<file path="src/rtl/pattern_merge_bist_ctrl.sv">
// BIST sequencer: resets the pattern netlist, drives LFSR vectors, compacts responses into a MISR.
// Optional signature comparator enabled by defining PMG_SIG_COMPARE_EN.
module pattern_merge_bist_ctrl #(
   parameter int          IN_W         = 11,
   parameter int          OUT_W        = 10,
   parameter int          NUM_PATTERNS = 256,
   parameter int          DUT_LAT      = 2,
   parameter int          RST_CYC      = 2,
   parameter logic [15:0] SEED         = 16'hACE1,
   parameter logic [15:0] GOLDEN_SIG   = 16'h0000
) (
   input  logic             blif_clk_net,
   input  logic             blif_reset_net,
   input  logic             start,
   input  logic             abort,
   output logic             dut_rst_n,
   output logic [IN_W-1:0]  dut_in,
   input  logic [OUT_W-1:0] dut_out,
   output logic             busy,
   output logic             done,
   output logic [15:0]      sig,
   output logic             pass
);

   localparam int PC_W   = $clog2(NUM_PATTERNS + 1);
   localparam int CC_MAX = (RST_CYC > DUT_LAT) ? RST_CYC : DUT_LAT;
   localparam int CC_W   = $clog2(CC_MAX + 1);

   typedef enum logic [2:0] {IDLE, RSTD, RUN, DRAIN, DONE} state_t;

   state_t            state, state_nxt;
   logic [15:0]       lfsr, misr, misr_nxt;
   logic [PC_W-1:0]   pat_cnt, pat_nxt;
   logic [CC_W-1:0]   cyc_cnt;
   logic [DUT_LAT:1]  vld_pipe;
   logic              lfsr_fb, misr_fb, active, abort_hit, capture;

   assign lfsr_fb   = lfsr[15] ^ lfsr[13] ^ lfsr[12] ^ lfsr[10];
   assign misr_fb   = misr[15] ^ misr[13] ^ misr[12] ^ misr[10];
   assign misr_nxt  = {misr[14:0], misr_fb} ^ 16'(dut_out);
   assign pat_nxt   = pat_cnt + PC_W'(1);
   assign active    = (state == RSTD) || (state == RUN) || (state == DRAIN);
   assign abort_hit = active && abort;
   assign capture   = vld_pipe[DUT_LAT];

   assign busy      = (state != IDLE);
   assign done      = (state == DONE);
   assign dut_rst_n = (state != RSTD);
   assign dut_in    = lfsr[IN_W-1:0];
   assign sig       = misr;

   always_comb begin
      state_nxt = state;
      case (state)
         IDLE:    if (start) state_nxt = RSTD;
         RSTD:    if (cyc_cnt == CC_W'(RST_CYC - 1)) state_nxt = RUN;
         RUN:     if (pat_nxt == PC_W'(NUM_PATTERNS)) state_nxt = DRAIN;
         DRAIN:   if (cyc_cnt == CC_W'(DUT_LAT - 1)) state_nxt = DONE;
         DONE:    state_nxt = IDLE;
         default: state_nxt = IDLE;
      endcase
      if (abort_hit) state_nxt = IDLE;
   end

   always_ff @(posedge blif_clk_net) begin
      if (!blif_reset_net) begin
         state    <= IDLE;
         lfsr     <= SEED;
         misr     <= '0;
         pat_cnt  <= '0;
         cyc_cnt  <= '0;
         vld_pipe <= '0;
      end else begin
         state <= state_nxt;
         // cyc_cnt only times RSTD and DRAIN; it restarts on every state change
         if (state_nxt == state && (state == RSTD || state == DRAIN))
            cyc_cnt <= cyc_cnt + CC_W'(1);
         else
            cyc_cnt <= '0;
         if (abort_hit) begin
            vld_pipe <= '0;
         end else begin
            vld_pipe[1] <= (state == RUN);
            for (int i = 2; i <= DUT_LAT; i++) vld_pipe[i] <= vld_pipe[i-1];
         end
         if (capture) misr <= misr_nxt;
         if (state == RUN) begin
            lfsr    <= {lfsr[14:0], lfsr_fb};
            pat_cnt <= pat_nxt;
         end
         if (state == IDLE && start) begin
            lfsr    <= SEED;
            misr    <= '0;
            pat_cnt <= '0;
         end
      end
   end

`ifdef PMG_SIG_COMPARE_EN
   // final capture lands on the DONE-entry edge, so compare against the incoming value
   always_ff @(posedge blif_clk_net) begin
      if (!blif_reset_net)
         pass <= 1'b0;
      else if ((state == IDLE && start) || abort_hit)
         pass <= 1'b0;
      else if (state_nxt == DONE && state != DONE)
         pass <= ((capture ? misr_nxt : misr) == GOLDEN_SIG);
   end
`else
   logic unused_golden;
   assign unused_golden = ^GOLDEN_SIG;
   assign pass          = 1'b0;
`endif

endmodule

</file>
<file path="config.mk">
export PLATFORM = ihp-sg13g2
export DESIGN_NAME = pattern_merge_bist_ctrl
export DESIGN_NICKNAME = d
export VERILOG_FILES = /design/src/rtl/pattern_merge_bist_ctrl.sv
export SDC_FILE = /design/constraint.sdc
export NUM_CORES = 1
export LEC_CHECK = 0
export BUFFER_PORTS_ARGS = -buffer_cell sg13g2_buf_2
export CORE_UTILIZATION = 61
export CTS_BUF_LIST = sg13g2_buf_8
export CTS_CLUSTER_SIZE = 7
export DETAILED_ROUTE_END_ITERATION = 7
export PLACE_DENSITY_LB_ADDON = 0.1
export SETUP_SLACK_MARGIN = 0.02
export SLEW_MARGIN = 5
export SYNTH_ARGS = -nofsm -noshare
export SYNTH_HDL_FRONTEND = slang
export SYNTH_SLANG_ARGS = --single-unit
</file>
<file path="constraint.sdc">
create_clock -name blif_clk_net -period 2.6 [get_ports blif_clk_net]
set_input_delay 0.26 -clock blif_clk_net [delete_from_list [all_inputs] [get_ports blif_clk_net]]
set_output_delay 0.26 -clock blif_clk_net [all_outputs]
set_load 0.05 [all_outputs]
</file>
==> flow_summary.json, run 1 <==
{
  "outcome": "complete, no violations",
  "critPathLaunchType": "register",
  "clock_skew_ns": 0.00169,
  "synth_cells": 259,
  "core-area_um2": 6590,
  "postRouteAntennaNets": 0,
  "synth.avg_cell_area_um2": 16.4,
  "crit_arrival_ns": 1.24,
  "ys_seq_area_share_pct": 55.2,
  "slowest_stage": "dfrbpq_1",
  "wl_per_cell_um": 19.3,
  "synth.distinct_cells": 26,
  "start_util_pct": 64.6,
  "seq_area_um2": 2350,
  "cpPeakStageDelay_ns": 0.23,
  "final_layout_size_suffix_gt1_share_pct": 15.7,
  "post-cts-setup-buffers": 0,
  "die-width_um": 119,
  "drc": 0,
  "worstHoldPathType": "reg -> reg",
  "globalRouteTotalUtil_pct": 6.87,
  "drt-initial-drc-count": 134,
  "io_pins": 45,
  "postSynthRegisterBits": 48,
  "insertion_delay_ns": 0.17,
  "postRouteWirelength_um": 6640,
  "viasPerCell": 5.10,
  "ir_drop_mv": 2.69,
  "hpwlAfterDp_um": 5070,
  "antenna-diode-count": 0,
  "cts.repair.resized": 0,
  "multi_input_area_um2": 1600,
  "final_area_um2": 5070,
  "nFillCells": 302,
  "path_class": "reg -> reg",
  "path_max_fanout": 8,
  "min_period_ns": 1.19,
  "placed_area_um2": 4860,
  "drv_cap": 0,
  "vias": 1756,
  "fin_crit_sh_pct": 45.8,
  "grt_pass1_wl_um": 10800,
  "die_h_um": 119,
  "overflow": 0,
  "cts_root_buf": "buf_8",
  "fin_nets": 360,
  "cpLargestDelayFamily": "buffers and inverters",
  "hold_viol_final": 0,
  "htreeDepth": 3,
  "crit_buf_inv": 4,
  "crit_path_cell_trace": "inv_1, buf_1, buf_1, buf_1, nor2_1, a21oi_1, nor2_1",
  "routedLengthmetal2_um": 3720,
  "numCtsBuffers": 9,
  "ys_warn_count": 1,
  "cts_tree": "done",
  "postCtsHoldBufs": 0,
  "metal4WireLength_um": 195,
  "tightestPinTransition_ns": 0.251,
  "tns_ns": 0,
  "crit_required_ns": 2.65,
  "wl_metal3_um": 2730,
  "end_kind": "register",
  "max_freq_ghz": 0.839,
  "setup_violations": 0,
  "antenna_found_initial": 0,
  "path_clk_slew_ns": 0.03,
  "crit_top_cell": "buf_1",
  "rows": 21,
  "numPortBuffers": 43,
  "powerDensity_nw_per_um2": 288,
  "syn2layout_area_growth_pct": 19.0,
  "nWellTaps": 0,
  "rsz0062_at_grt": "no",
  "place_congestion": 0.468,
  "final_max_slew_viol_count": 0,
  "die-area_um2": 14100,
  "grt_start_max_net_pins": 9,
  "clockBufferDepth": 2,
  "first_pass_iters": 4,
  "synth_area_um2": 4260,
  "grt_pass1_vias": 1817,
  "cts.sinks": 48,
  "slew_headroom_pct": 90.0,
  "drv_fanout": 0,
  "leakage_nw": 118
}
## routing by layer
layer   global-route usage [%]  share of wire (%)  vias up
Metal4                       0                2.9        0
Metal3                    9.62                 41       28
Metal2                    19.1                 56      747
Metal1                       -                  -      981
Metal5                       0                  0        -
## power breakdown
group | internal [W] | total [W] | switching, W
registers | 0.000985 | 0.000987 | 0.00000178
clock network | 0.000254 | 0.000425 | 0.000171
logic | 0.0000163 | 0.0000499 | 0.0000336
## layout by cell type, fill, tap and decap left out, types with 8 or more instances in the layout
cell type / synthesis / final
dfrbpq_1: 48 / 48
tiehi: 1 / 48
buf_2: 5 / 43
nor2_1: 38 / 38
nand2_1: 33 / 33
a21oi_1: 25 / 25
xnor2_1: 21 / 21
buf_1: 21 / 15
nand3_1: 11 / 11
inv_1: 9 / 9
buf_8: 0 / 9
and2_1: 8 / 8
## stage by stage
stage / power (W) / worst slack (ns) / hold WS, ns / utilization (%) / cells
floorplan: 0.00103 / 1.68 / 0.241 / - / 306
global placement: 0.00104 / 1.45 / 0.254 / 73.7 / 335
detailed placement: 0.00104 / 1.43 / 0.260 / 73.7 / 335
CTS: 0.00147 / 1.42 / 0.270 / 76.9 / 344
global route: 0.00150 / 1.29 / 0.280 / 76.9 / 344
finish: 0.00146 / 1.41 / 0.267 / 76.9 / 344
## flip-flops by register name, summed over array words and instances (netlist names)
signal and flops:
lfsr 16, sig 16, state 3, cyc_cnt 2
pat_cnt 9, vld_pipe 2
## final timing paths
check / start / end / slack, ns / cells after the start
max: vld_pipe[2]$_SDFF_PP0_ / sig[4]$_SDFFE_PP0P_ / 1.41 / 7
min: vld_pipe[1]$_SDFF_PP0_ / vld_pipe[2]$_SDFF_PP0_ / 0.27 / 2
max reg2reg: vld_pipe[2]$_SDFF_PP0_ / sig[4]$_SDFFE_PP0P_ / 1.41 / 7
min reg2reg: vld_pipe[1]$_SDFF_PP0_ / vld_pipe[2]$_SDFF_PP0_ / 0.27 / 2
## cell type report
type,count,area share (%)
sequential,48,46.4
tie,49,7.01
timing repair buffer,58,9.84
clock buffer,9,4.19
multi-input combinational,171,31.6
inverter,9,0.966
## synth_stat cells
cell,instances,area share [%]
nand2b_1,6,1.3
nor2b_1,1,0.21
dfrbpq_1,48,55
nand4_1,3,0.77
nand3_1,11,2.3
nand2_1,33,5.6
buf_2,5,1.1
tielo,1,0.17
a21o_1,1,0.30
nor3_1,7,1.5
o21ai_1,2,0.43
buf_4,3,1.0
nor2_1,38,6.5
nor4_2,1,0.51
and2_1,8,1.7
nor2_2,1,0.26
xor2_1,4,1.4
mux2_1,1,0.43
buf_1,21,3.6
xnor2_1,21,7.2
nor4_1,4,1.0
or4_1,1,0.34
inv_1,9,1.1
a21oi_1,25,5.3
or2_1,3,0.64
tiehi,1,0.17
## worst register-to-register path, stage delays in order, from the launching register on
cell and delay (ns):
dfrbpq_1 0.23, inv_1 0.15, buf_1 0.14, buf_1 0.16, buf_1 0.19, nor2_1 0.08
a21oi_1 0.08, nor2_1 0.04
## logic make-up after synthesis
family,after synthesis,share of synthesized area (%)
AO/OA/AOI/OAI,28,6.05
XOR/XNOR,25,8.52
buffers and inverters,38,6.81
flip-flops,48,55.2
multiplexers,1,0.426
other,2,0.341
AND/OR/NAND/NOR,117,22.7
Note: power is estimated with default switching activity, not from simulation.
==> run 2, diff against run 1 <==
--- a/config.mk
+++ b/config.mk
@@ -6,7 +6,7 @@
 export NUM_CORES = 1
 export LEC_CHECK = 0
 export BUFFER_PORTS_ARGS = -buffer_cell sg13g2_buf_2
-export CORE_UTILIZATION = 61
+export CORE_UTILIZATION = 57
 export CTS_BUF_LIST = sg13g2_buf_8
 export CTS_CLUSTER_SIZE = 7
 export DETAILED_ROUTE_END_ITERATION = 7
==> constraint.sdc (replaced) <==
create_clock -name blif_clk_net -period 1.16 [get_ports blif_clk_net]
set_input_delay 0.116 -clock blif_clk_net [delete_from_list [all_inputs] [get_ports blif_clk_net]]
set_output_delay 0.116 -clock blif_clk_net [all_outputs]
set_load 0.05 [all_outputs]
==> flow_summary.json, run 2 (synthesis gave the netlist of run 1 again) <==
{
  "outcome": "complete, no violations",
  "grt_pass1_vias": 1756,
  "crit_arrival_ns": 0.96,
  "postCtsHoldBufs": 0,
  "drv_cap": 0,
  "fin_crit_sh_pct": 92.8,
  "final_area_um2": 5120,
  "setup_violations": 0,
  "ir_drop_mv": 6.49,
  "drt-initial-drc-count": 80,
  "nWellTaps": 0,
  "insertion_delay_ns": 0.17,
  "rsz0062_at_grt": "yes",
  "viasPerCell": 4.99,
  "path_max_fanout": 8,
  "metal4WireLength_um": 87,
  "r2r_start": "state[0]$_SDFF_PN0_",
  "grt_pass1_wl_um": 10100,
  "drc": 0,
  "path_class": "reg -> out",
  "globalRouteTotalUtil_pct": 6.22,
  "antenna_found_initial": 0,
  "path_clk_slew_ns": 0.03,
  "wl_per_cell_um": 18.4,
  "final_max_slew_viol_count": 0,
  "tns_ns": 0,
  "syn2layout_area_growth_pct": 20.3,
  "critPathLaunchType": "register",
  "start_util_pct": 59.6,
  "end_kind": "output pin",
  "placed_area_um2": 4900,
  "die-width_um": 121,
  "hold_viol_final": 0,
  "io_pins": 45,
  "worstHoldPathType": "in -> reg",
  "whs_endpoint": "vld_pipe[2]$_SDFF_PP0_",
  "clockBufferDepth": 2,
  "postRouteAntennaNets": 0,
  "final_layout_size_suffix_gt1_share_pct": 17.0,
  "wl_metal3_um": 2730,
  "rrSetupSlack_ns": 0.09,
  "leakage_nw": 150,
  "drv_fanout": 0,
  "antenna-diode-count": 0,
  "worst_r2r_path_depth": 5,
  "fin_nets": 364,
  "first_pass_iters": 4,
  "powerDensity_nw_per_um2": 639,
  "clockPowerShare_pct": 29.0,
  "worstReg2RegEnd": "state[0]$_SDFF_PN0_",
  "place_congestion": 0.467,
  "min_period_ns": 1.08,
  "numCtsBuffers": 9,
  "layout_common_cells": "48 x dfrbpq_1, 48 x tiehi, 45 x buf_2",
  "die-area_um2": 14800,
  "max_freq_ghz": 0.929,
  "p_int_w": 0.00281,
  "die_h_um": 121,
  "overflow": 0,
  "htreeDepth": 3,
  "slew_headroom_pct": 87.8,
  "p_comb_share_pct": 3.4,
  "p_sw_w": 0.000458,
  "clock_skew_ns": 0.00229,
  "holdCritStartpoint": "blif_reset_net",
  "netSwitchingFraction_pct": 14.0,
  "vias": 1736,
  "highest_layer": "Metal4",
  "tightestPinTransition_ns": 0.306,
  "hpwlAfterDp_um": 5170,
  "crit_required_ns": 1.04,
  "numPortBuffers": 43,
  "cts.sinks": 48,
  "routedLengthmetal2_um": 3570,
  "core-area_um2": 7150,
  "min_path_cells": 3,
  "rows": 22,
  "utilization_pct": 71.7,
  "cts_tree": "done",
  "cts_root_buf": "buf_8",
  "grt_start_max_net_pins": 9,
  "postRouteWirelength_um": 6390,
  "p_seq_share_pct": 67.6
}
run 2: changes by cell type in the layout (fill, tap and decap cells not counted), sizes merged:
cell | previous run | this run
buf | 67 | 71
run 2: per-stage QoR:
step	setup WS [ns]	total power, W	cells	hold slack, ns
finish	0.0837	0.00327	348	0.156
global route	0.00895	0.00336	348	0.160
CTS	0.0332	0.00329	347	0.150
detailed placement	0.0604	0.00234	338	0.251
global placement	0.103	0.00234	338	0.251
floorplan	0.239	0.00231	306	0.218
run 2: metal layers:
| layer | up-vias | GRT usage [%] |
|---|---|---|
| Metal1 | 989 | - |
| Metal2 | 723 | 16.2 |
| Metal3 | 24 | 9.50 |
| Metal4 | 0 | 0 |
| Metal5 | - | 0 |
run 2: power by group through the flow:
stage	Combinational (W)	Clock [W]	Sequential, W
floorplan	0.0000762	0	0.00223
global placement	0.000108	0	0.00223
detailed placement	0.000109	0	0.00223
CTS	0.000110	0.000969	0.00221
global route	0.000126	0.00103	0.00221
finish	0.000112	0.000950	0.00221
run 2: layout make-up:
type	count	area, um^2
sequential	48	2350
fill	346	2020
multi-input combinational	171	1610
timing repair buffer	62	546
tie	49	356
clock buffer	9	212
inverter	9	49.0
run 2: timing repair:
item	in CTS	in global routing
endpoints found under the setup margin	0	2
resized for setup	0	2
hold endpoints to repair	0	0
setup buffers	0	1
run 2: worst max path at each step:
stage / end / depth (start not counted) / from
2_1_floorplan: lfsr[1]$_SDFFE_PP0P_ / 7 / state[0]$_SDFF_PN0_
3_5_place_dp: state[0]$_SDFF_PN0_ / 5 / state[1]$_SDFF_PN0_
6_report: dut_rst_n / 5 / state[2]$_SDFF_PN0_
4_1_cts: state[0]$_SDFF_PN0_ / 5 / state[1]$_SDFF_PN0_
5_1_grt: dut_rst_n / 5 / state[2]$_SDFF_PN0_
3_3_place_gp: state[0]$_SDFF_PN0_ / 5 / state[1]$_SDFF_PN0_
run 2: worst max-delay path, stage by stage (launching register included):
cell and delay (ns):
dfrbpq_1 0.18, buf_2 0.11, buf_1 0.12, nand2b_1 0.13
or2_1 0.12, buf_2 0.13
==> run 3, diff against run 2 <==
==> constraint.sdc (replaced) <==
create_clock -name blif_clk_net -period 1.16 [get_ports blif_clk_net]
set_input_delay 0 -clock blif_clk_net [delete_from_list [all_inputs] [get_ports blif_clk_net]]
set_output_delay 0 -clock blif_clk_net [all_outputs]
set_load 0.05 [all_outputs]
==> flow_summary.json, run 3 (synthesis gave the netlist of run 1 again) <==
{
  "htreeDepth": 3,
  "outcome": "complete, no violations",
  "viasPerCell": 4.97,
  "die-area_um2": 14800,
  "postCtsHoldBufs": 0,
  "path_class": "reg -> reg",
  "leakage_nw": 151,
  "cts.sinks": 48,
  "hpwlAfterDp_um": 5170,
  "drv_fanout": 0,
  "insertion_delay_ns": 0.17,
  "numCtsBuffers": 9,
  "critPathLaunchType": "register",
  "final_layout_size_suffix_gt1_share_pct": 16.6,
  "highest_layer": "Metal4",
  "drc": 0,
  "setup_violations": 0,
  "clockBufferDepth": 2,
  "io_pins": 45,
  "first_pass_iters": 6,
  "tightestPinTransition_ns": 0.304,
  "antenna-diode-count": 0,
  "overflow": 0,
  "fin_nets": 365,
  "slew_headroom_pct": 87.9,
  "routedLengthmetal2_um": 3600,
  "antenna_found_initial": 0,
  "worstHoldPathType": "in -> reg",
  "powerDensity_nw_per_um2": 638,
  "clock_skew_ns": 0.00229,
  "fin_crit_sh_pct": 89.3,
  "wl_per_cell_um": 18.3,
  "layout_common_cells": "48 x dfrbpq_1, 48 x tiehi, 44 x buf_2",
  "nWellTaps": 0,
  "cts_tree": "done",
  "utilization_pct": 71.8,
  "numPortBuffers": 43,
  "syn2layout_area_growth_pct": 20.4,
  "ir_drop_mv": 6.47,
  "crit_required_ns": 1.20,
  "grt_pass1_wl_um": 10100,
  "crit_arrival_ns": 1.07,
  "rows": 22,
  "wl_metal3_um": 2730,
  "cts_root_buf": "buf_8",
  "die-width_um": 121,
  "grt_pass1_vias": 1756,
  "rrSetupSlack_ns": 0.12,
  "globalRouteTotalUtil_pct": 6.22,
  "hold_viol_final": 0,
  "drv_cap": 0,
  "grt_start_max_net_pins": 9,
  "path_clk_slew_ns": 0.03,
  "final_max_slew_viol_count": 0,
  "postRouteAntennaNets": 0,
  "tns_ns": 0,
  "start_util_pct": 59.6,
  "postRouteWirelength_um": 6390,
  "max_freq_ghz": 0.966,
  "rsz0062_at_grt": "yes",
  "place_congestion": 0.467,
  "core-area_um2": 7150,
  "drt-initial-drc-count": 81,
  "metal4WireLength_um": 52,
  "path_max_fanout": 8,
  "die_h_um": 121,
  "min_period_ns": 1.04,
  "end_kind": "register",
  "vias": 1736
}
## run 3: changes by cell type in the layout (fill, tap and decap cells not counted)
cell   before  now
buf_2      45   44
buf_1      15   17
## run 3: layer usage
layer   vias up  track usage (%)
Metal4        0                0
Metal5        -                0
Metal3       19             9.50
Metal2      725             16.2
Metal1      992                -
## run 3: layout make-up
type,instances,area [um^2]
timing repair buffer,63,552
fill,343,2020
tie,49,356
sequential,48,2350
clock buffer,9,212
multi-input combinational,171,1610
inverter,9,49.0
## run 3: stage by stage
| step | hold slack (ns) | cell area [um^2] | total power (W) | cells | worst slack (ns) |
|---|---|---|---|---|---|
| 2_1_floorplan | 0.102 | 4600 | 0.00231 | 306 | 0.239 |
| 3_3_place_gp | 0.220 | 4900 | 0.00234 | 338 | 0.103 |
| 3_5_place_dp | 0.217 | 4900 | 0.00234 | 338 | 0.0604 |
| 4_1_cts | 0.0343 | 5110 | 0.00329 | 347 | 0.0332 |
| 5_1_grt | 0.0442 | 5130 | 0.00336 | 349 | 0.0149 |
| 6_report | 0.0387 | 5130 | 0.00327 | 349 | 0.125 |
## run 3: path summary, 6_finish.rpt
kind | start | endpoint | cells after the start
worst max-delay path | state[0]$_SDFF_PN0_ | state[0]$_SDFF_PN0_ | 5
worst min register to register | vld_pipe[1]$_SDFF_PP0_ | vld_pipe[2]$_SDFF_PP0_ | 2
worst max register to register | state[0]$_SDFF_PN0_ | state[0]$_SDFF_PN0_ | 5
worst min-delay path | blif_reset_net | vld_pipe[2]$_SDFF_PP0_ | 3
## run 3: repair_timing
action                     in CTS  in global routing
setup buffers                   0                  2
setup endpoints to repair       0                  1
gates resized for setup         0                  1
hold endpoints to repair        0                  0
## run 3: critical path, cell delays in order (launching register included)
cell and delay (ns):
dfrbpq_1 0.22, nand2b_2 0.15, buf_4 0.11, nor4_2 0.17, nand4_1 0.13, a21oi_1 0.12
## run 3: report_power, final
group / internal, W / switching [W] / total [W]
logic: 0.0000381 / 0.0000742 / 0.000112
registers: 0.00221 / 0.00000397 / 0.00221
clock network: 0.000569 / 0.000381 / 0.000950
